`src/rtl/foo_pkg.sv`:
```
// foo_pkg: shared constants for the foo_ctrl frame-tracking slice.
// FSM encoding, Bayer pattern codes and default widths.
package foo_pkg;

  localparam int FOO_K_BIT        = 14;
  localparam int FOO_CH_NUM_BIT   = 2;
  localparam int FOO_GAIN_BIT     = 10;
  localparam int FOO_LINE_CNT_BIT = 13;
  localparam int FOO_ERR_CNT_BIT  = 8;

  localparam logic [0:0] ST_IDLE   = 1'b0;
  localparam logic [0:0] ST_ACTIVE = 1'b1;

  typedef logic [1:0] bayer_t;

  localparam bayer_t BAYER_RGGB = 2'd0;
  localparam bayer_t BAYER_GRBG = 2'd1;
  localparam bayer_t BAYER_GBRG = 2'd2;
  localparam bayer_t BAYER_BGGR = 2'd3;

endpackage

```
`src/rtl/foo_ctrl_if.sv`:
```
// foo_ctrl_if: input pixel stream (valid/ready) into foo_ctrl.
// master = pixel source, slave = foo_ctrl.
interface foo_ctrl_if
  import foo_pkg::*;
#(
  parameter int p_k_bit      = FOO_K_BIT,
  parameter int p_ch_num_bit = FOO_CH_NUM_BIT
) ();

  logic                            i_VALID;
  logic                            o_READY;
  logic [p_k_bit*p_ch_num_bit-1:0] i_PIXELS;
  logic                            i_SOF;
  logic                            i_EOL;

  modport master (
    output i_VALID,
    output i_PIXELS,
    output i_SOF,
    output i_EOL,
    input  o_READY
  );

  modport slave (
    input  i_VALID,
    input  i_PIXELS,
    input  i_SOF,
    input  i_EOL,
    output o_READY
  );

endinterface

```
`src/rtl/foo_ctrl_fsm.sv`:
```
// foo_ctrl_fsm: frame/line tracking, per-frame register shadows, error pulse.
// Error counter present only when FOO_CTRL_ERR_CNT_EN is defined.
module foo_ctrl_fsm
  import foo_pkg::*;
#(
  parameter int p_foo_gain_bit = FOO_GAIN_BIT,
  parameter int p_line_cnt_bit = FOO_LINE_CNT_BIT
) (
  input  logic                        i_CLK,
  input  logic                        i_RSTn,
  input  logic                        i_acc,
  input  logic                        i_sof,
  input  logic                        i_eol,
  input  bayer_t                      i_arr,
  input  logic [3*p_foo_gain_bit-1:0] i_gain,
  input  logic [p_line_cnt_bit-1:0]   i_height,
  input  logic                        i_err_clr,
  output logic                        o_keep,
  output logic                        o_y_lsb,
  output bayer_t                      o_arr,
  output logic [3*p_foo_gain_bit-1:0] o_coeff,
  output logic                        o_err,
  output logic [FOO_ERR_CNT_BIT-1:0]  o_err_cnt
);

  logic [0:0]                  state_q, state_d;
  logic [p_line_cnt_bit-1:0]   line_q, line_d, cur_line;
  logic                        par_q, par_d;
  bayer_t                      arr_q, arr_d;
  logic [3*p_foo_gain_bit-1:0] gain_q, gain_d;
  logic                        err_d;
  logic                        last;
  logic                        active;

  assign active = (state_q == ST_ACTIVE);

  // A SOF beat sees the live registers; later beats see the shadows.
  always_comb begin
    state_d  = state_q;
    line_d   = line_q;
    par_d    = par_q;
    arr_d    = arr_q;
    gain_d   = gain_q;
    err_d    = 1'b0;
    cur_line = i_sof ? '0 : line_q;
    last     = (i_height == '0) ||
               (cur_line == i_height - 1'b1);
    o_keep   = i_sof | active;
    o_y_lsb  = i_sof ? 1'b0 : par_q;
    o_arr    = i_sof ? i_arr : arr_q;
    o_coeff  = i_sof ? i_gain : gain_q;
    if (i_acc) begin
      unique case (1'b1)
        i_sof: begin
          err_d   = active;
          state_d = ST_ACTIVE;
          line_d  = '0;
          par_d   = 1'b0;
          arr_d   = i_arr;
          gain_d  = i_gain;
        end
        (!i_sof && !active): err_d = 1'b1;
        default: ;
      endcase
      if (o_keep && i_eol) begin
        line_d = cur_line + 1'b1;
        par_d  = ~o_y_lsb;
        if (last) state_d = ST_IDLE;
      end
    end
  end

  always_ff @(posedge i_CLK or negedge i_RSTn) begin
    if (!i_RSTn) begin
      state_q <= ST_IDLE;
      line_q  <= '0;
      par_q   <= 1'b0;
      arr_q   <= '0;
      gain_q  <= '0;
      o_err   <= 1'b0;
    end else begin
      state_q <= state_d;
      line_q  <= line_d;
      par_q   <= par_d;
      arr_q   <= arr_d;
      gain_q  <= gain_d;
      o_err   <= err_d;
    end
  end

`ifdef FOO_CTRL_ERR_CNT_EN
  logic [FOO_ERR_CNT_BIT-1:0] cnt_q;

  always_ff @(posedge i_CLK or negedge i_RSTn) begin
    if (!i_RSTn) begin
      cnt_q <= '0;
    end else if (i_err_clr) begin
      cnt_q <= '0;
    end else if (o_err && (cnt_q != '1)) begin
      cnt_q <= cnt_q + 1'b1;
    end
  end

  assign o_err_cnt = cnt_q;
`else
  logic unused_err_clr;
  assign unused_err_clr = i_err_clr;
  assign o_err_cnt      = '0;
`endif

endmodule

```
`src/rtl/foo_ctrl.sv`:
```
// foo_ctrl: control/valid pipeline in front of the Bayer correction stage.
// Optional error counter: define FOO_CTRL_ERR_CNT_EN.
module foo_ctrl
  import foo_pkg::*;
#(
  parameter int p_k_bit        = FOO_K_BIT,
  parameter int p_ch_num_bit   = FOO_CH_NUM_BIT,
  parameter int p_foo_gain_bit = FOO_GAIN_BIT,
  parameter int p_line_cnt_bit = FOO_LINE_CNT_BIT
) (
  input  logic                            i_CLK,
  input  logic                            i_RSTn,
  foo_ctrl_if.slave                       s_in,
  input  logic [1:0]                      i_REG_FOO_ARR_TYPE,
  input  logic [3*p_foo_gain_bit-1:0]     i_REG_FOO_GAIN_VEC,
  input  logic [p_line_cnt_bit-1:0]       i_REG_FOO_HEIGHT,
  output logic [p_k_bit*p_ch_num_bit-1:0] o_PIXELS,
  output logic [1:0]                      o_ARR_TYPE,
  output logic                            o_Y_LSB,
  output logic [3*p_foo_gain_bit-1:0]     o_COEFF_VEC,
  output logic [1:0]                      o_ENA_VEC,
  output logic                            o_OUT_VALID,
  input  logic                            i_OUT_READY,
  output logic                            o_OUT_SOF,
  output logic                            o_OUT_EOL,
  output logic                            o_ERR,
  output logic [7:0]                      o_ERR_CNT,
  input  logic                            i_ERR_CLR
);

  logic                        stall;
  logic                        acc;
  logic                        keep;
  logic                        y_lsb;
  bayer_t                      arr;
  logic [3*p_foo_gain_bit-1:0] coeff;
  logic                        v0, v1, v2;
  logic                        sof0, sof1, sof2;
  logic                        eol0, eol1, eol2;

  assign stall       = v2 & ~i_OUT_READY;
  assign s_in.o_READY = ~stall;
  assign acc         = s_in.i_VALID & ~stall;
  // Correction stage is held frozen while reset is asserted.
  assign o_ENA_VEC   = {2{~stall & i_RSTn}};

  foo_ctrl_fsm #(
    .p_foo_gain_bit (p_foo_gain_bit),
    .p_line_cnt_bit (p_line_cnt_bit)
  ) u_fsm (
    .i_CLK     (i_CLK),
    .i_RSTn    (i_RSTn),
    .i_acc     (acc),
    .i_sof     (s_in.i_SOF),
    .i_eol     (s_in.i_EOL),
    .i_arr     (i_REG_FOO_ARR_TYPE),
    .i_gain    (i_REG_FOO_GAIN_VEC),
    .i_height  (i_REG_FOO_HEIGHT),
    .i_err_clr (i_ERR_CLR),
    .o_keep    (keep),
    .o_y_lsb   (y_lsb),
    .o_arr     (arr),
    .o_coeff   (coeff),
    .o_err     (o_ERR),
    .o_err_cnt (o_ERR_CNT)
  );

  always_ff @(posedge i_CLK or negedge i_RSTn) begin
    if (!i_RSTn) begin
      o_PIXELS    <= '0;
      o_Y_LSB     <= 1'b0;
      o_ARR_TYPE  <= '0;
      o_COEFF_VEC <= '0;
      v0   <= 1'b0;
      v1   <= 1'b0;
      v2   <= 1'b0;
      sof0 <= 1'b0;
      sof1 <= 1'b0;
      sof2 <= 1'b0;
      eol0 <= 1'b0;
      eol1 <= 1'b0;
      eol2 <= 1'b0;
    end else if (!stall) begin
      o_PIXELS    <= s_in.i_PIXELS;
      o_Y_LSB     <= y_lsb;
      o_ARR_TYPE  <= arr;
      o_COEFF_VEC <= coeff;
      v0   <= acc & keep;
      sof0 <= acc & keep & s_in.i_SOF;
      eol0 <= acc & keep & s_in.i_EOL;
      v1   <= v0;
      sof1 <= sof0;
      eol1 <= eol0;
      v2   <= v1;
      sof2 <= sof1;
      eol2 <= eol1;
    end
  end

  assign o_OUT_VALID = v2;
  assign o_OUT_SOF   = sof2;
  assign o_OUT_EOL   = eol2;

endmodule

```
`src/flat_wrapper.sv`:
```
// flat-port wrapper written by rule: the top's interface ports become plain ports
module foo_ctrl_flat import foo_pkg::*;
#(
  parameter int p_k_bit        = FOO_K_BIT,
  parameter int p_ch_num_bit   = FOO_CH_NUM_BIT,
  parameter int p_foo_gain_bit = FOO_GAIN_BIT,
  parameter int p_line_cnt_bit = FOO_LINE_CNT_BIT
)
  (i_CLK, i_RSTn, i_REG_FOO_ARR_TYPE, i_REG_FOO_GAIN_VEC, i_REG_FOO_HEIGHT, o_PIXELS, o_ARR_TYPE, o_Y_LSB, o_COEFF_VEC, o_ENA_VEC, o_OUT_VALID, i_OUT_READY, o_OUT_SOF, o_OUT_EOL, o_ERR, o_ERR_CNT, i_ERR_CLR, s_in_i_VALID, s_in_i_PIXELS, s_in_i_SOF, s_in_i_EOL, s_in_o_READY);
  foo_ctrl_if #(.p_k_bit(p_k_bit), .p_ch_num_bit(p_ch_num_bit)) s_in_i ();
  input  logic i_CLK;
  input  logic i_RSTn;
  input  logic [1:0] i_REG_FOO_ARR_TYPE;
  input  logic [3*p_foo_gain_bit-1:0] i_REG_FOO_GAIN_VEC;
  input  logic [p_line_cnt_bit-1:0] i_REG_FOO_HEIGHT;
  output logic [p_k_bit*p_ch_num_bit-1:0] o_PIXELS;
  output logic [1:0] o_ARR_TYPE;
  output logic o_Y_LSB;
  output logic [3*p_foo_gain_bit-1:0] o_COEFF_VEC;
  output logic [1:0] o_ENA_VEC;
  output logic o_OUT_VALID;
  input  logic i_OUT_READY;
  output logic o_OUT_SOF;
  output logic o_OUT_EOL;
  output logic o_ERR;
  output logic [7:0] o_ERR_CNT;
  input  logic i_ERR_CLR;
  input wire logic [$bits(s_in_i.i_VALID)-1:0] s_in_i_VALID;
  input wire logic [$bits(s_in_i.i_PIXELS)-1:0] s_in_i_PIXELS;
  input wire logic [$bits(s_in_i.i_SOF)-1:0] s_in_i_SOF;
  input wire logic [$bits(s_in_i.i_EOL)-1:0] s_in_i_EOL;
  output wire logic [$bits(s_in_i.o_READY)-1:0] s_in_o_READY;
  assign s_in_i.i_VALID = s_in_i_VALID;
  assign s_in_i.i_PIXELS = s_in_i_PIXELS;
  assign s_in_i.i_SOF = s_in_i_SOF;
  assign s_in_i.i_EOL = s_in_i_EOL;
  assign s_in_o_READY = s_in_i.o_READY;
  foo_ctrl #(.p_k_bit(p_k_bit), .p_ch_num_bit(p_ch_num_bit), .p_foo_gain_bit(p_foo_gain_bit), .p_line_cnt_bit(p_line_cnt_bit)) u_core (.i_CLK(i_CLK), .i_RSTn(i_RSTn), .s_in(s_in_i), .i_REG_FOO_ARR_TYPE(i_REG_FOO_ARR_TYPE), .i_REG_FOO_GAIN_VEC(i_REG_FOO_GAIN_VEC), .i_REG_FOO_HEIGHT(i_REG_FOO_HEIGHT), .o_PIXELS(o_PIXELS), .o_ARR_TYPE(o_ARR_TYPE), .o_Y_LSB(o_Y_LSB), .o_COEFF_VEC(o_COEFF_VEC), .o_ENA_VEC(o_ENA_VEC), .o_OUT_VALID(o_OUT_VALID), .i_OUT_READY(i_OUT_READY), .o_OUT_SOF(o_OUT_SOF), .o_OUT_EOL(o_OUT_EOL), .o_ERR(o_ERR), .o_ERR_CNT(o_ERR_CNT), .i_ERR_CLR(i_ERR_CLR));
endmodule
```
`config.mk`:
```
export PLATFORM = ihp-sg13g2
export DESIGN_NAME = foo_ctrl_flat
export DESIGN_NICKNAME = d
export VERILOG_FILES = /design/src/rtl/foo_pkg.sv /design/src/rtl/foo_ctrl_if.sv /design/src/rtl/foo_ctrl_fsm.sv /design/src/rtl/foo_ctrl.sv /design/src/flat_wrapper.sv
export SDC_FILE = /design/constraint.sdc
export NUM_CORES = 1
export LEC_CHECK = 0
export BUFFER_PORTS_ARGS = -buffer_cell sg13g2_buf_1
export CAP_MARGIN = 20
export CORE_MARGIN = 24
export CORE_UTILIZATION = 45
export CTS_CLUSTER_SIZE = 7
export DETAILED_ROUTE_END_ITERATION = 10
export PLACE_DENSITY = 0.7
export RECOVER_POWER = 25
export REMOVE_ABC_BUFFERS = 1
export SLEW_MARGIN = 20
export SYNTH_ARGS = -nofsm -noshare
export SYNTH_HDL_FRONTEND = slang
export SYNTH_SLANG_ARGS = --single-unit
```
`constraint.sdc`:
```
create_clock -name i_CLK -period 1.7 [get_ports i_CLK]
set_clock_uncertainty 0.15 [all_clocks]
set_input_delay 0.085 -clock i_CLK [delete_from_list [all_inputs] [get_ports i_CLK]]
set_output_delay 0.085 -clock i_CLK [all_outputs]
set_load 0.005 [all_outputs]
```
==> results.json, run 1 <==
{
  "status": "finished with violations",
  "failed_checks": "max-fanout violations",
  "report.final.slew_viol_count": 0,
  "arrival_ns": 1.60,
  "min_period_over_period": 0.887,
  "crit_path_max_incr_delay_ns": 0.25,
  "powerDensity_mw_per_mm2": 722,
  "initial_core_util": 0.462,
  "drv_fanout": 1,
  "io_pins": 156,
  "num_tap_cells": 0,
  "drive_above_1_share": 0.0709,
  "reg2regPathDepth": 6,
  "clkTransAtPathRegs_ns": 0.02,
  "die_h_um": 199,
  "io_buffers": 146,
  "critical_path_class": "reg -> reg",
  "grt_pass1_vias": 5234,
  "holdWs_ns": 0.0419,
  "setup.worst_path.start_class": "flop",
  "hold_viol_final": 0,
  "synth-warning-count": 1,
  "ir_drop_uv": 7960,
  "mostFrequentLayoutCells": "buf_1 (211), dfrbpq_1 (118), mux2_1 (69)",
  "setup_violations": 0,
  "synth_area_per_cell_um2": 19.0,
  "route.vias.total": 4962,
  "ys_types": 31,
  "whs_endpoint": "u_core.u_fsm.active",
  "cts_tree": "done",
  "overflow": 0,
  "rr_endpoint": "u_core.u_fsm.gain_q[15]",
  "route.detailed.drc": 0,
  "rsz0062_at_grt": "false",
  "worstMarginPinSlew_ns": 0.245,
  "cts_max_level": 5,
  "root_buffer": "buf_8",
  "seq_area_frac_synth": 0.563,
  "drtIter0Drc": 272,
  "clock_latency_ns": 0.38,
  "core-area_mm2": 0.0222,
  "cts-buffers-inserted": 49,
  "crit_chain": "nor2b_1, inv_1, and2_1, nand2_1, buf_1, mux2_1",
  "final_util": 0.638,
  "power.leakage_nw": 633,
  "hp-class": "in -> reg",
  "antenna_cells": 0,
  "min_from": "i_REG_FOO_HEIGHT[3]",
  "antenna_found_initial": 0,
  "grt_max_degree": 17,
  "routedWlPerCell_um": 28.2,
  "placementRows": 39,
  "final_common_cell": "buf_1",
  "synthCells": 541,
  "die-area_mm2": 0.0396,
  "critPathRequiredTime_ns": 1.79,
  "synth_area_mm2": 0.0103,
  "cp_max_fo": 8,
  "clock_sinks": 118,
  "ys_seq_elements": 118,
  "die_x_um": 199,
  "cp_slowest_cell": "nand2_1",
  "routed_wl_um": 23900,
  "crit_path_end_kind": "flop",
  "relSlewSlack": 0.902,
  "ant_nets": 0,
  "reg2reg_slack_ns": 0.19,
  "fin_crit_ns": 1.51,
  "num-nets-final": 918,
  "maxCapViolations": 0,
  "min_path_cells": 5,
  "r2r-start": "u_core.o_OUT_VALID",
  "routed_via_density": 5.87,
  "grtUsageTotal": 0.0808,
  "timing.fmax_ghz": 0.663,
  "nFillCells": 1017,
  "dr.pass1.iters": 4,
  "post-dp-hpwl_um": 17200,
  "place_congestion": 0.579,
  "grt_pass1_wl_um": 36600,
  "area_growth_pct": 38.0,
  "clockBufferDepth": 3
}
## power by group
group	internal, mW	switching [mW]
registers	4.70	0.263
logic	0.730	0.683
clock network	2.80	1.07
## registers in the layout (all words and copies together), names as in the netlist, 2 cells and up
register / flops
u_core.o_ARR_TYPE: 2
u_core.o_PIXELS: 28
u_core.u_fsm.arr_q: 2
u_core.o_COEFF_VEC: 30
u_core.u_fsm.line_q: 13
u_core.u_fsm.gain_q: 30
## area by class of cell
cell class | instances | area [um2] | share of cell area
Inverter | 15 | 81.6 | 0.00576
Multi-Input combinational cell | 359 | 3980 | 0.280
Timing Repair Buffer | 287 | 2730 | 0.192
Clock buffer | 49 | 1500 | 0.106
Tie cell | 8 | 58.1 | 0.00409
Clock inverter | 10 | 54.4 | 0.00384
Sequential cell | 118 | 5780 | 0.408
## metrics by stage
step                std cells  area, um2  setup TNS [ns]  power, mW  setup slack [ns]
floorplan                 500       9900         -199.49       5.66             -2.58
global placement          716      11500               0       6.20             0.205
detailed placement        716      11500               0       6.27             0.179
CTS                       842      14200               0       10.3            0.0313
global route              846      14200               0       10.6           0.00241
finish                    846      14200               0       10.2             0.192
## worst max-delay path, delay by kind of cell, from the launching register on
kind | cells | cell delay, ns
and+or+nand+nor | 3 | 0.54
muxes | 1 | 0.18
DFF | 1 | 0.17
buffers and inverters | 2 | 0.34
## worst max-delay path by stage
| stage | to | cells past startpoint | startpoint |
|---|---|---|---|
| 2_1_floorplan | u_core.u_fsm.arr_q[0] | 5 | u_core.o_OUT_VALID |
| 6_report | u_core.u_fsm.gain_q[15] | 6 | u_core.o_OUT_VALID |
| 3_5_place_dp | u_core.u_fsm.line_q[12] | 6 | u_core.u_fsm.active |
| 3_3_place_gp | u_core.u_fsm.line_q[12] | 6 | u_core.u_fsm.active |
| 5_1_grt | u_core.u_fsm.line_q[12] | 6 | u_core.u_fsm.line_q[1] |
| 4_1_cts | o_ENA_VEC[1] | 6 | u_core.o_OUT_VALID |
## routing by layer
metal	vias to the layer above	global-route usage	routed length [um]
Metal5	-	0	0
Metal3	122	0.122	10100
Metal1	2555	-	-
Metal4	0	0.00192	804
Metal2	2285	0.209	13000
## synth_stat cells
| cell | count | area [um2] |
|---|---|---|
| o21ai_1 | 62 | 562 |
| a21oi_1 | 44 | 399 |
| and2_1 | 37 | 336 |
| and4_1 | 1 | 14.5 |
| nand3_1 | 4 | 36.3 |
| buf_1 | 29 | 210 |
| xor2_1 | 1 | 14.5 |
| nor4_1 | 3 | 32.7 |
| inv_1 | 15 | 81.6 |
| nand2b_1 | 3 | 27.2 |
| nand3b_1 | 6 | 76.2 |
| nor4_2 | 2 | 43.5 |
| nor3_2 | 1 | 16.3 |
| nor3_1 | 9 | 81.6 |
| buf_4 | 3 | 43.5 |
| tielo | 1 | 7.26 |
| nor2_1 | 15 | 109 |
| a22oi_1 | 9 | 97.6 |
| nand4_1 | 3 | 32.7 |
| xnor2_1 | 11 | 160 |
| nand2_1 | 50 | 363 |
| or3_1 | 2 | 25.4 |
| dfrbpq_1 | 118 | 5780 |
| buf_2 | 14 | 127 |
| and3_1 | 2 | 25.4 |
| a21o_1 | 8 | 102 |
| or2_1 | 6 | 54.4 |
| or4_1 | 3 | 43.5 |
| nor2b_1 | 8 | 72.6 |
| mux2_1 | 69 | 1250 |
| buf_8 | 2 | 47.2 |
## logic make-up (layout without fill, tap and decap cells)
family	count (synthesis)	count (layout)	share of synthesized area
AOI/OAI and AO/OA	123	123	0.113
DFF	118	118	0.563
muxes	69	69	0.122
buffers and inverters	63	361	0.0496
and+or+nand+nor	155	155	0.135
other	1	8	0.000706
xor gates and xnor gates	12	12	0.0170
## timing repair
| item | 4_1_cts | 5_1_grt |
|---|---|---|
| resized for setup | 0 | 3 |
| hold buffers | 67 | 1 |
| setup endpoints to repair | 0 | 6 |
| hold endpoints to repair | 103 | 1 |
| setup buffers | 0 | 3 |
No activity file was read; power rests on OpenSTA's default activity.
==> inputs of run 2 (changes only) <==
--- a/config.mk
+++ b/config.mk
@@ -11,7 +11,7 @@
 export CORE_UTILIZATION = 45
 export CTS_CLUSTER_SIZE = 7
 export DETAILED_ROUTE_END_ITERATION = 10
-export PLACE_DENSITY = 0.7
+export PLACE_DENSITY = 0.66
 export RECOVER_POWER = 25
 export REMOVE_ABC_BUFFERS = 1
 export SLEW_MARGIN = 20
==> run 2 against run 1 <==
Against the previous run:
- cell count fell by 0.71%
- flip-flop and latch count did not move
- critical path type is now reg -> out
- the run still ends with max-fanout violations unresolved
- global-route usage barely moved
==> results.json, run 2 (synthesis results as in run 1) <==
{
  "whs_endpoint": "u_core.u_fsm.active",
  "clock_sinks": 118,
  "place_congestion": 0.575,
  "fin_crit_ns": 1.55,
  "mostFrequentLayoutCells": "buf_1 (209), dfrbpq_1 (118), mux2_1 (69)",
  "placementRows": 39,
  "ir_drop_uv": 8210,
  "arrival_ns": 1.31,
  "reg2reg_slack_ns": 0.18,
  "final_common_cell": "buf_1",
  "antenna_found_initial": 0,
  "grtUsageTotal": 0.0808,
  "io_buffers": 146,
  "clock_latency_ns": 0.37,
  "min_path_cells": 5,
  "rsz0062_at_grt": "false",
  "overflow": 0,
  "area_growth_pct": 37.5,
  "setup_violations": 0,
  "num_tap_cells": 0,
  "power.leakage_nw": 622,
  "top_regs": "u_core.o_COEFF_VEC: 30 flops, u_core.u_fsm.gain_q: 30 flops, u_core.o_PIXELS: 28 flops",
  "dp.cells": 716,
  "cp_max_fo": 8,
  "drive_above_1_share": 0.0726,
  "routed_wl_um": 23700,
  "relSlewSlack": 0.897,
  "clockBufferDepth": 3,
  "holdWs_ns": 0.0107,
  "core-area_mm2": 0.0222,
  "reg2regPathDepth": 7,
  "grt_max_degree": 17,
  "startpoint": "u_core.o_OUT_VALID",
  "fin_cells": 840,
  "r2r-start": "u_core.o_OUT_VALID",
  "rr_endpoint": "u_core.u_fsm.line_q[0]",
  "hold_viol_final": 0,
  "nFillCells": 1090,
  "timing.fmax_ghz": 0.647,
  "hp-class": "in -> reg",
  "crit_path_end_kind": "output pin",
  "dr.pass1.iters": 4,
  "drtIter0Drc": 276,
  "min_from": "i_REG_FOO_HEIGHT[8]",
  "die_x_um": 199,
  "cts_tree": "done",
  "critical_path_class": "reg -> out",
  "num-nets-final": 912,
  "setup.worst_path.start_class": "flop",
  "antenna_cells": 0,
  "worstMarginPinSlew_ns": 0.257,
  "grt_pass1_vias": 5113,
  "powerDensity_mw_per_mm2": 728,
  "route.vias.total": 4882,
  "clkTransAtPathRegs_ns": 0.02,
  "cts_max_level": 5,
  "routedWlPerCell_um": 28.2,
  "io_pins": 156,
  "critPathRequiredTime_ns": 1.46,
  "failed_checks": "max-fanout violations",
  "drv_fanout": 1,
  "post-dp-hpwl_um": 17100,
  "route.detailed.drc": 0,
  "root_buffer": "buf_8",
  "routed_via_density": 5.81,
  "cts-buffers-inserted": 49,
  "grt_pass1_wl_um": 36600,
  "maxCapViolations": 0,
  "die-area_mm2": 0.0396,
  "initial_core_util": 0.462,
  "die_h_um": 199,
  "status": "finished with violations",
  "min_period_over_period": 0.909,
  "report.final.slew_viol_count": 0,
  "ant_nets": 0
}
run 2: layer usage:
layer,routed length [um],track usage,vias to the layer above
Metal2,13300,0.213,2281
Metal1,-,-,2537
Metal5,34,0,-
Metal4,401,0,2
Metal3,9990,0.121,62
run 2: critical path, stage by stage (launching register included):
cell      delay (ns)
dfrbpq_1        0.18
nor2b_2         0.15
inv_2           0.07
buf_4           0.11
buf_2           0.12
buf_2           0.14
and2_1          0.10
buf_1           0.08
run 2: where the power goes:
group | internal (mW) | switching (mW)
sequential | 4.70 | 0.259
combinational | 0.734 | 0.671
clock | 2.80 | 1.13
run 2: metrics by stage:
step	util	TNS (ns)	cell area, um2	setup WS (ns)	total power [mW]
2_1_floorplan	-	-199.49	9900	-2.58	5.66
3_3_place_gp	0.518	0	11500	0.127	6.22
3_5_place_dp	0.518	0	11500	0.0836	6.27
4_1_cts	0.636	0	14100	0.0237	10.3
5_1_grt	0.636	0	14100	0.0189	10.7
6_report	0.636	0	14100	0.155	10.3
run 2: final cells by class:
type | instances | area, um2 | share of cell area
Sequential cell | 118 | 5780 | 0.409
Timing Repair Buffer | 281 | 2670 | 0.189
Tie cell | 8 | 58.1 | 0.00411
Clock inverter | 10 | 54.4 | 0.00385
Inverter | 15 | 83.5 | 0.00591
Multi-Input combinational cell | 359 | 3980 | 0.282
Clock buffer | 49 | 1500 | 0.106
run 2: worst max path at each step:
| stage | end | slack [ns] |
|---|---|---|
| 2_1_floorplan | u_core.u_fsm.arr_q[0] | -2.58 |
| 3_3_place_gp | u_core.u_fsm.gain_q[6] | 0.13 |
| 3_5_place_dp | u_core.u_fsm.gain_q[22] | 0.08 |
| 4_1_cts | o_ENA_VEC[0] | 0.02 |
| 5_1_grt | o_ENA_VEC[0] | 0.02 |
| 6_report | o_ENA_VEC[0] | 0.15 |
run 2: what timing repair did:
item                       in CTS  in global routing
setup endpoints to repair       3                  3
setup buffers                   0                  0
hold endpoints to repair      102                  0
hold buffers                   65                  0
resized for setup               4                  2
pin swaps                       0                  0
==> inputs of run 3 (changes only) <==
--- a/config.mk
+++ b/config.mk
@@ -8,13 +8,14 @@
 export BUFFER_PORTS_ARGS = -buffer_cell sg13g2_buf_1
 export CAP_MARGIN = 20
 export CORE_MARGIN = 24
-export CORE_UTILIZATION = 45
+export CORE_UTILIZATION = 51
 export CTS_CLUSTER_SIZE = 7
 export DETAILED_ROUTE_END_ITERATION = 10
-export PLACE_DENSITY = 0.66
+export PLACE_DENSITY = 0.74
 export RECOVER_POWER = 25
 export REMOVE_ABC_BUFFERS = 1
 export SLEW_MARGIN = 20
 export SYNTH_ARGS = -nofsm -noshare
 export SYNTH_HDL_FRONTEND = slang
+export SYNTH_HIERARCHICAL = 1
 export SYNTH_SLANG_ARGS = --single-unit
==> run 3 against run 2 <==
Against the previous run:
- the flow still finishes with violations (max-fanout violations)
- synthesized cell count fell by 16%
- sequential share of layout area fell by 0.068 points
- non-clock buffer count fell by 10
- combinational power rose by 7%
- worst hold slack improved by 0.013 ns
- maximum frequency fell by 2.6%
- critical endpoint is now u_core/u_fsm/active
==> results.json, run 3 <==
{
  "status": "finished with violations",
  "failed_checks": "max-fanout violations",
  "top_regs": "u_core/o_COEFF_VEC: 30 flops, u_core/u_fsm/gain_q: 30 flops, u_core/o_PIXELS: 28 flops",
  "route.metal4.wl_um": 218,
  "crit_path_end_kind": "flop",
  "num_tap_cells": 0,
  "core-area_mm2": 0.0200,
  "total_power_mw": 10.4,
  "crit_chain": "nand2b_2, and2_2, buf_1, nand2_2, nor2_1, nand3_1, dlygate4sd3_1, o21ai_1, a21oi_1",
  "dp_slack_ns": 0.223,
  "die_x_um": 191,
  "routedWlPerCell_um": 30.7,
  "clockBufferDepth": 3,
  "min_from": "i_REG_FOO_HEIGHT[8]",
  "nFillCells": 809,
  "cts_max_level": 5,
  "r2r-start": "u_core/o_OUT_VALID",
  "grt_pass1_wl_um": 35800,
  "synthCells": 453,
  "routed_wl_um": 23400,
  "ant_nets": 0,
  "maxCapViolations": 0,
  "route.detailed.drc": 0,
  "root_buffer": "buf_8",
  "synthFlopType": "dfrbpq_1",
  "power.leakage_nw": 506,
  "seq_area_frac_synth": 0.554,
  "grt_pass1_vias": 4881,
  "fin_cells": 760,
  "arrival_ns": 1.67,
  "timing.fmax_ghz": 0.631,
  "grtUsageTotal": 0.0867,
  "area_growth_pct": 35.5,
  "final_util": 0.707,
  "clock_sinks": 118,
  "synth_area_per_cell_um2": 23.1,
  "cts-buffers-inserted": 49,
  "post-dp-hpwl_um": 16000,
  "synth_top_area_frac": 0.554,
  "hp-class": "in -> reg",
  "synth_top_cell_by_area": "dfrbpq_1",
  "synth_area_mm2": 0.0104,
  "die-area_mm2": 0.0365,
  "critPathRequiredTime_ns": 1.79,
  "route.metal3.wl_um": 10800,
  "final_common_cell": "buf_1",
  "worstMarginPinSlew_ns": 0.268,
  "overflow": 0,
  "num-nets-final": 832,
  "grt_max_degree": 17,
  "setup.worst_path.start_class": "flop",
  "antenna_found_initial": 0,
  "cp_max_fo": 7,
  "setup_violations": 0,
  "place_congestion": 0.592,
  "io_pins": 156,
  "placementRows": 37,
  "fin_crit_ns": 1.59,
  "drive_above_1_share": 0.0882,
  "cts_tree": "done",
  "synth-warning-count": 5,
  "hold_viol_final": 0,
  "mostFrequentLayoutCells": "buf_1 (192), mux2_1 (136), dfrbpq_1 (118)",
  "rsz0062_at_grt": "false",
  "drtIter0Drc": 170,
  "relSlewSlack": 0.893,
  "post-synth-top-count-cell": "mux2_1",
  "placedInstanceArea_mm2": 0.0115,
  "antenna_cells": 0,
  "drt-metal2-wl_um": 12400,
  "synth.area.top_cells": "dfrbpq_1 (55%), mux2_1 (24%), buf_16 (3.5%), o21ai_1 (2.0%), xnor2_1 (1.9%)",
  "holdWs_ns": 0.0236,
  "fin_ws_ns": 0.114,
  "crit_path_max_incr_delay_ns": 0.41,
  "ys_types": 33,
  "synthTopCellsByCount": "mux2_1 (136), dfrbpq_1 (118), o21ai_1 (23), buf_1 (18), inv_1 (16)",
  "cp_slowest_cell": "dlygate4sd3_1",
  "post_cts.repair.setup_buffers": 0,
  "startpoint": "u_core/o_OUT_VALID",
  "ys_seq_elements": 118,
  "ir_drop_uv": 7220,
  "clkTransAtPathRegs_ns": 0.02,
  "clock_latency_ns": 0.36,
  "routed_via_density": 5.82,
  "report.final.slew_viol_count": 0,
  "die_h_um": 191,
  "fin_area_mm2": 0.0142,
  "io_buffers": 146,
  "initial_core_util": 0.522,
  "dr.pass1.iters": 4,
  "min_period_over_period": 0.933,
  "route.vias.total": 4423,
  "powerDensity_mw_per_mm2": 736,
  "dp.cells": 631,
  "critical_path_class": "reg -> reg",
  "totalNegativeSetupSlack_ns": 0,
  "drv_fanout": 1
}
[run 3: changes by cell type after synthesis, sizes merged, moves of 3 or more]
cell	before	now
o21ai	62	23
nand2	50	15
or2	6	2
nand2b	3	11
and2	37	7
buf	48	30
xnor2	11	14
a21o	8	4
a21oi	44	12
nor3	10	7
nor2	15	11
mux2	69	139
a22oi	9	3
[run 3: kinds of logic (layout without fill, tap and decap cells)]
family / count (synthesis) / after routing / synth area share
mux: 139 / 139 / 0.242
flops: 118 / 118 / 0.554
other cells: 1 / 8 / 0.000695
xor+xnor: 15 / 15 / 0.0208
compound gates: 43 / 43 / 0.0398
simple gates: 91 / 91 / 0.0841
buf+inv: 46 / 346 / 0.0591
[run 3: worst paths after layout]
path	to	slack [ns]	depth (start not counted)
worst min-delay path	u_core/u_fsm/active	0.02	6
worst max register to register	u_core/u_fsm/active	0.11	9
min in group asynchronous	u_core/o_COEFF_VEC[28]	0.28	2
worst min register to register	u_core/o_OUT_VALID	0.13	1
worst max-delay path	u_core/u_fsm/active	0.11	9
max in group asynchronous	u_core/u_fsm/gain_q[4]	0.45	5
[run 3: layout make-up]
type                    count  area (um2)  share of cell area
clock inverters            10        54.4             0.00385
multi-input cells         288        4040               0.286
clock buffers              49        1500               0.106
tie cells                   8        58.1             0.00410
inverters                  16        87.1             0.00615
flip-flops and latches    118        5780               0.408
repair buffers            271        2620               0.185
[run 3: repair_timing]
action | in CTS | in global routing
resized for setup | 0 | 2
setup endpoints to repair | 0 | 1
endpoints found under the hold margin | 103 | 0
hold buffers | 70 | 0
[run 3: power breakdown]
group / switching [mW] / internal, mW / total (mW)
registers: 0.293 / 4.70 / 4.99
clock network: 1.12 / 2.80 / 3.92
logic: 0.630 / 0.879 / 1.51
[run 3: worst max-delay path, delay by kind of cell, from the launching register on]
| family | cells | cell delay [ns] |
|---|---|---|
| compound gates | 2 | 0.09 |
| buf+inv | 2 | 0.54 |
| flops | 1 | 0.18 |
| simple gates | 5 | 0.50 |
[run 3: layer usage]
metal   part of all wire  vias to the layer above  global-route usage
Metal5                 0                        -                   0
Metal4            0.0093                        0                   0
Metal3              0.46                       41               0.143
Metal2              0.53                     2091               0.211
Metal1                 -                     2291                   -
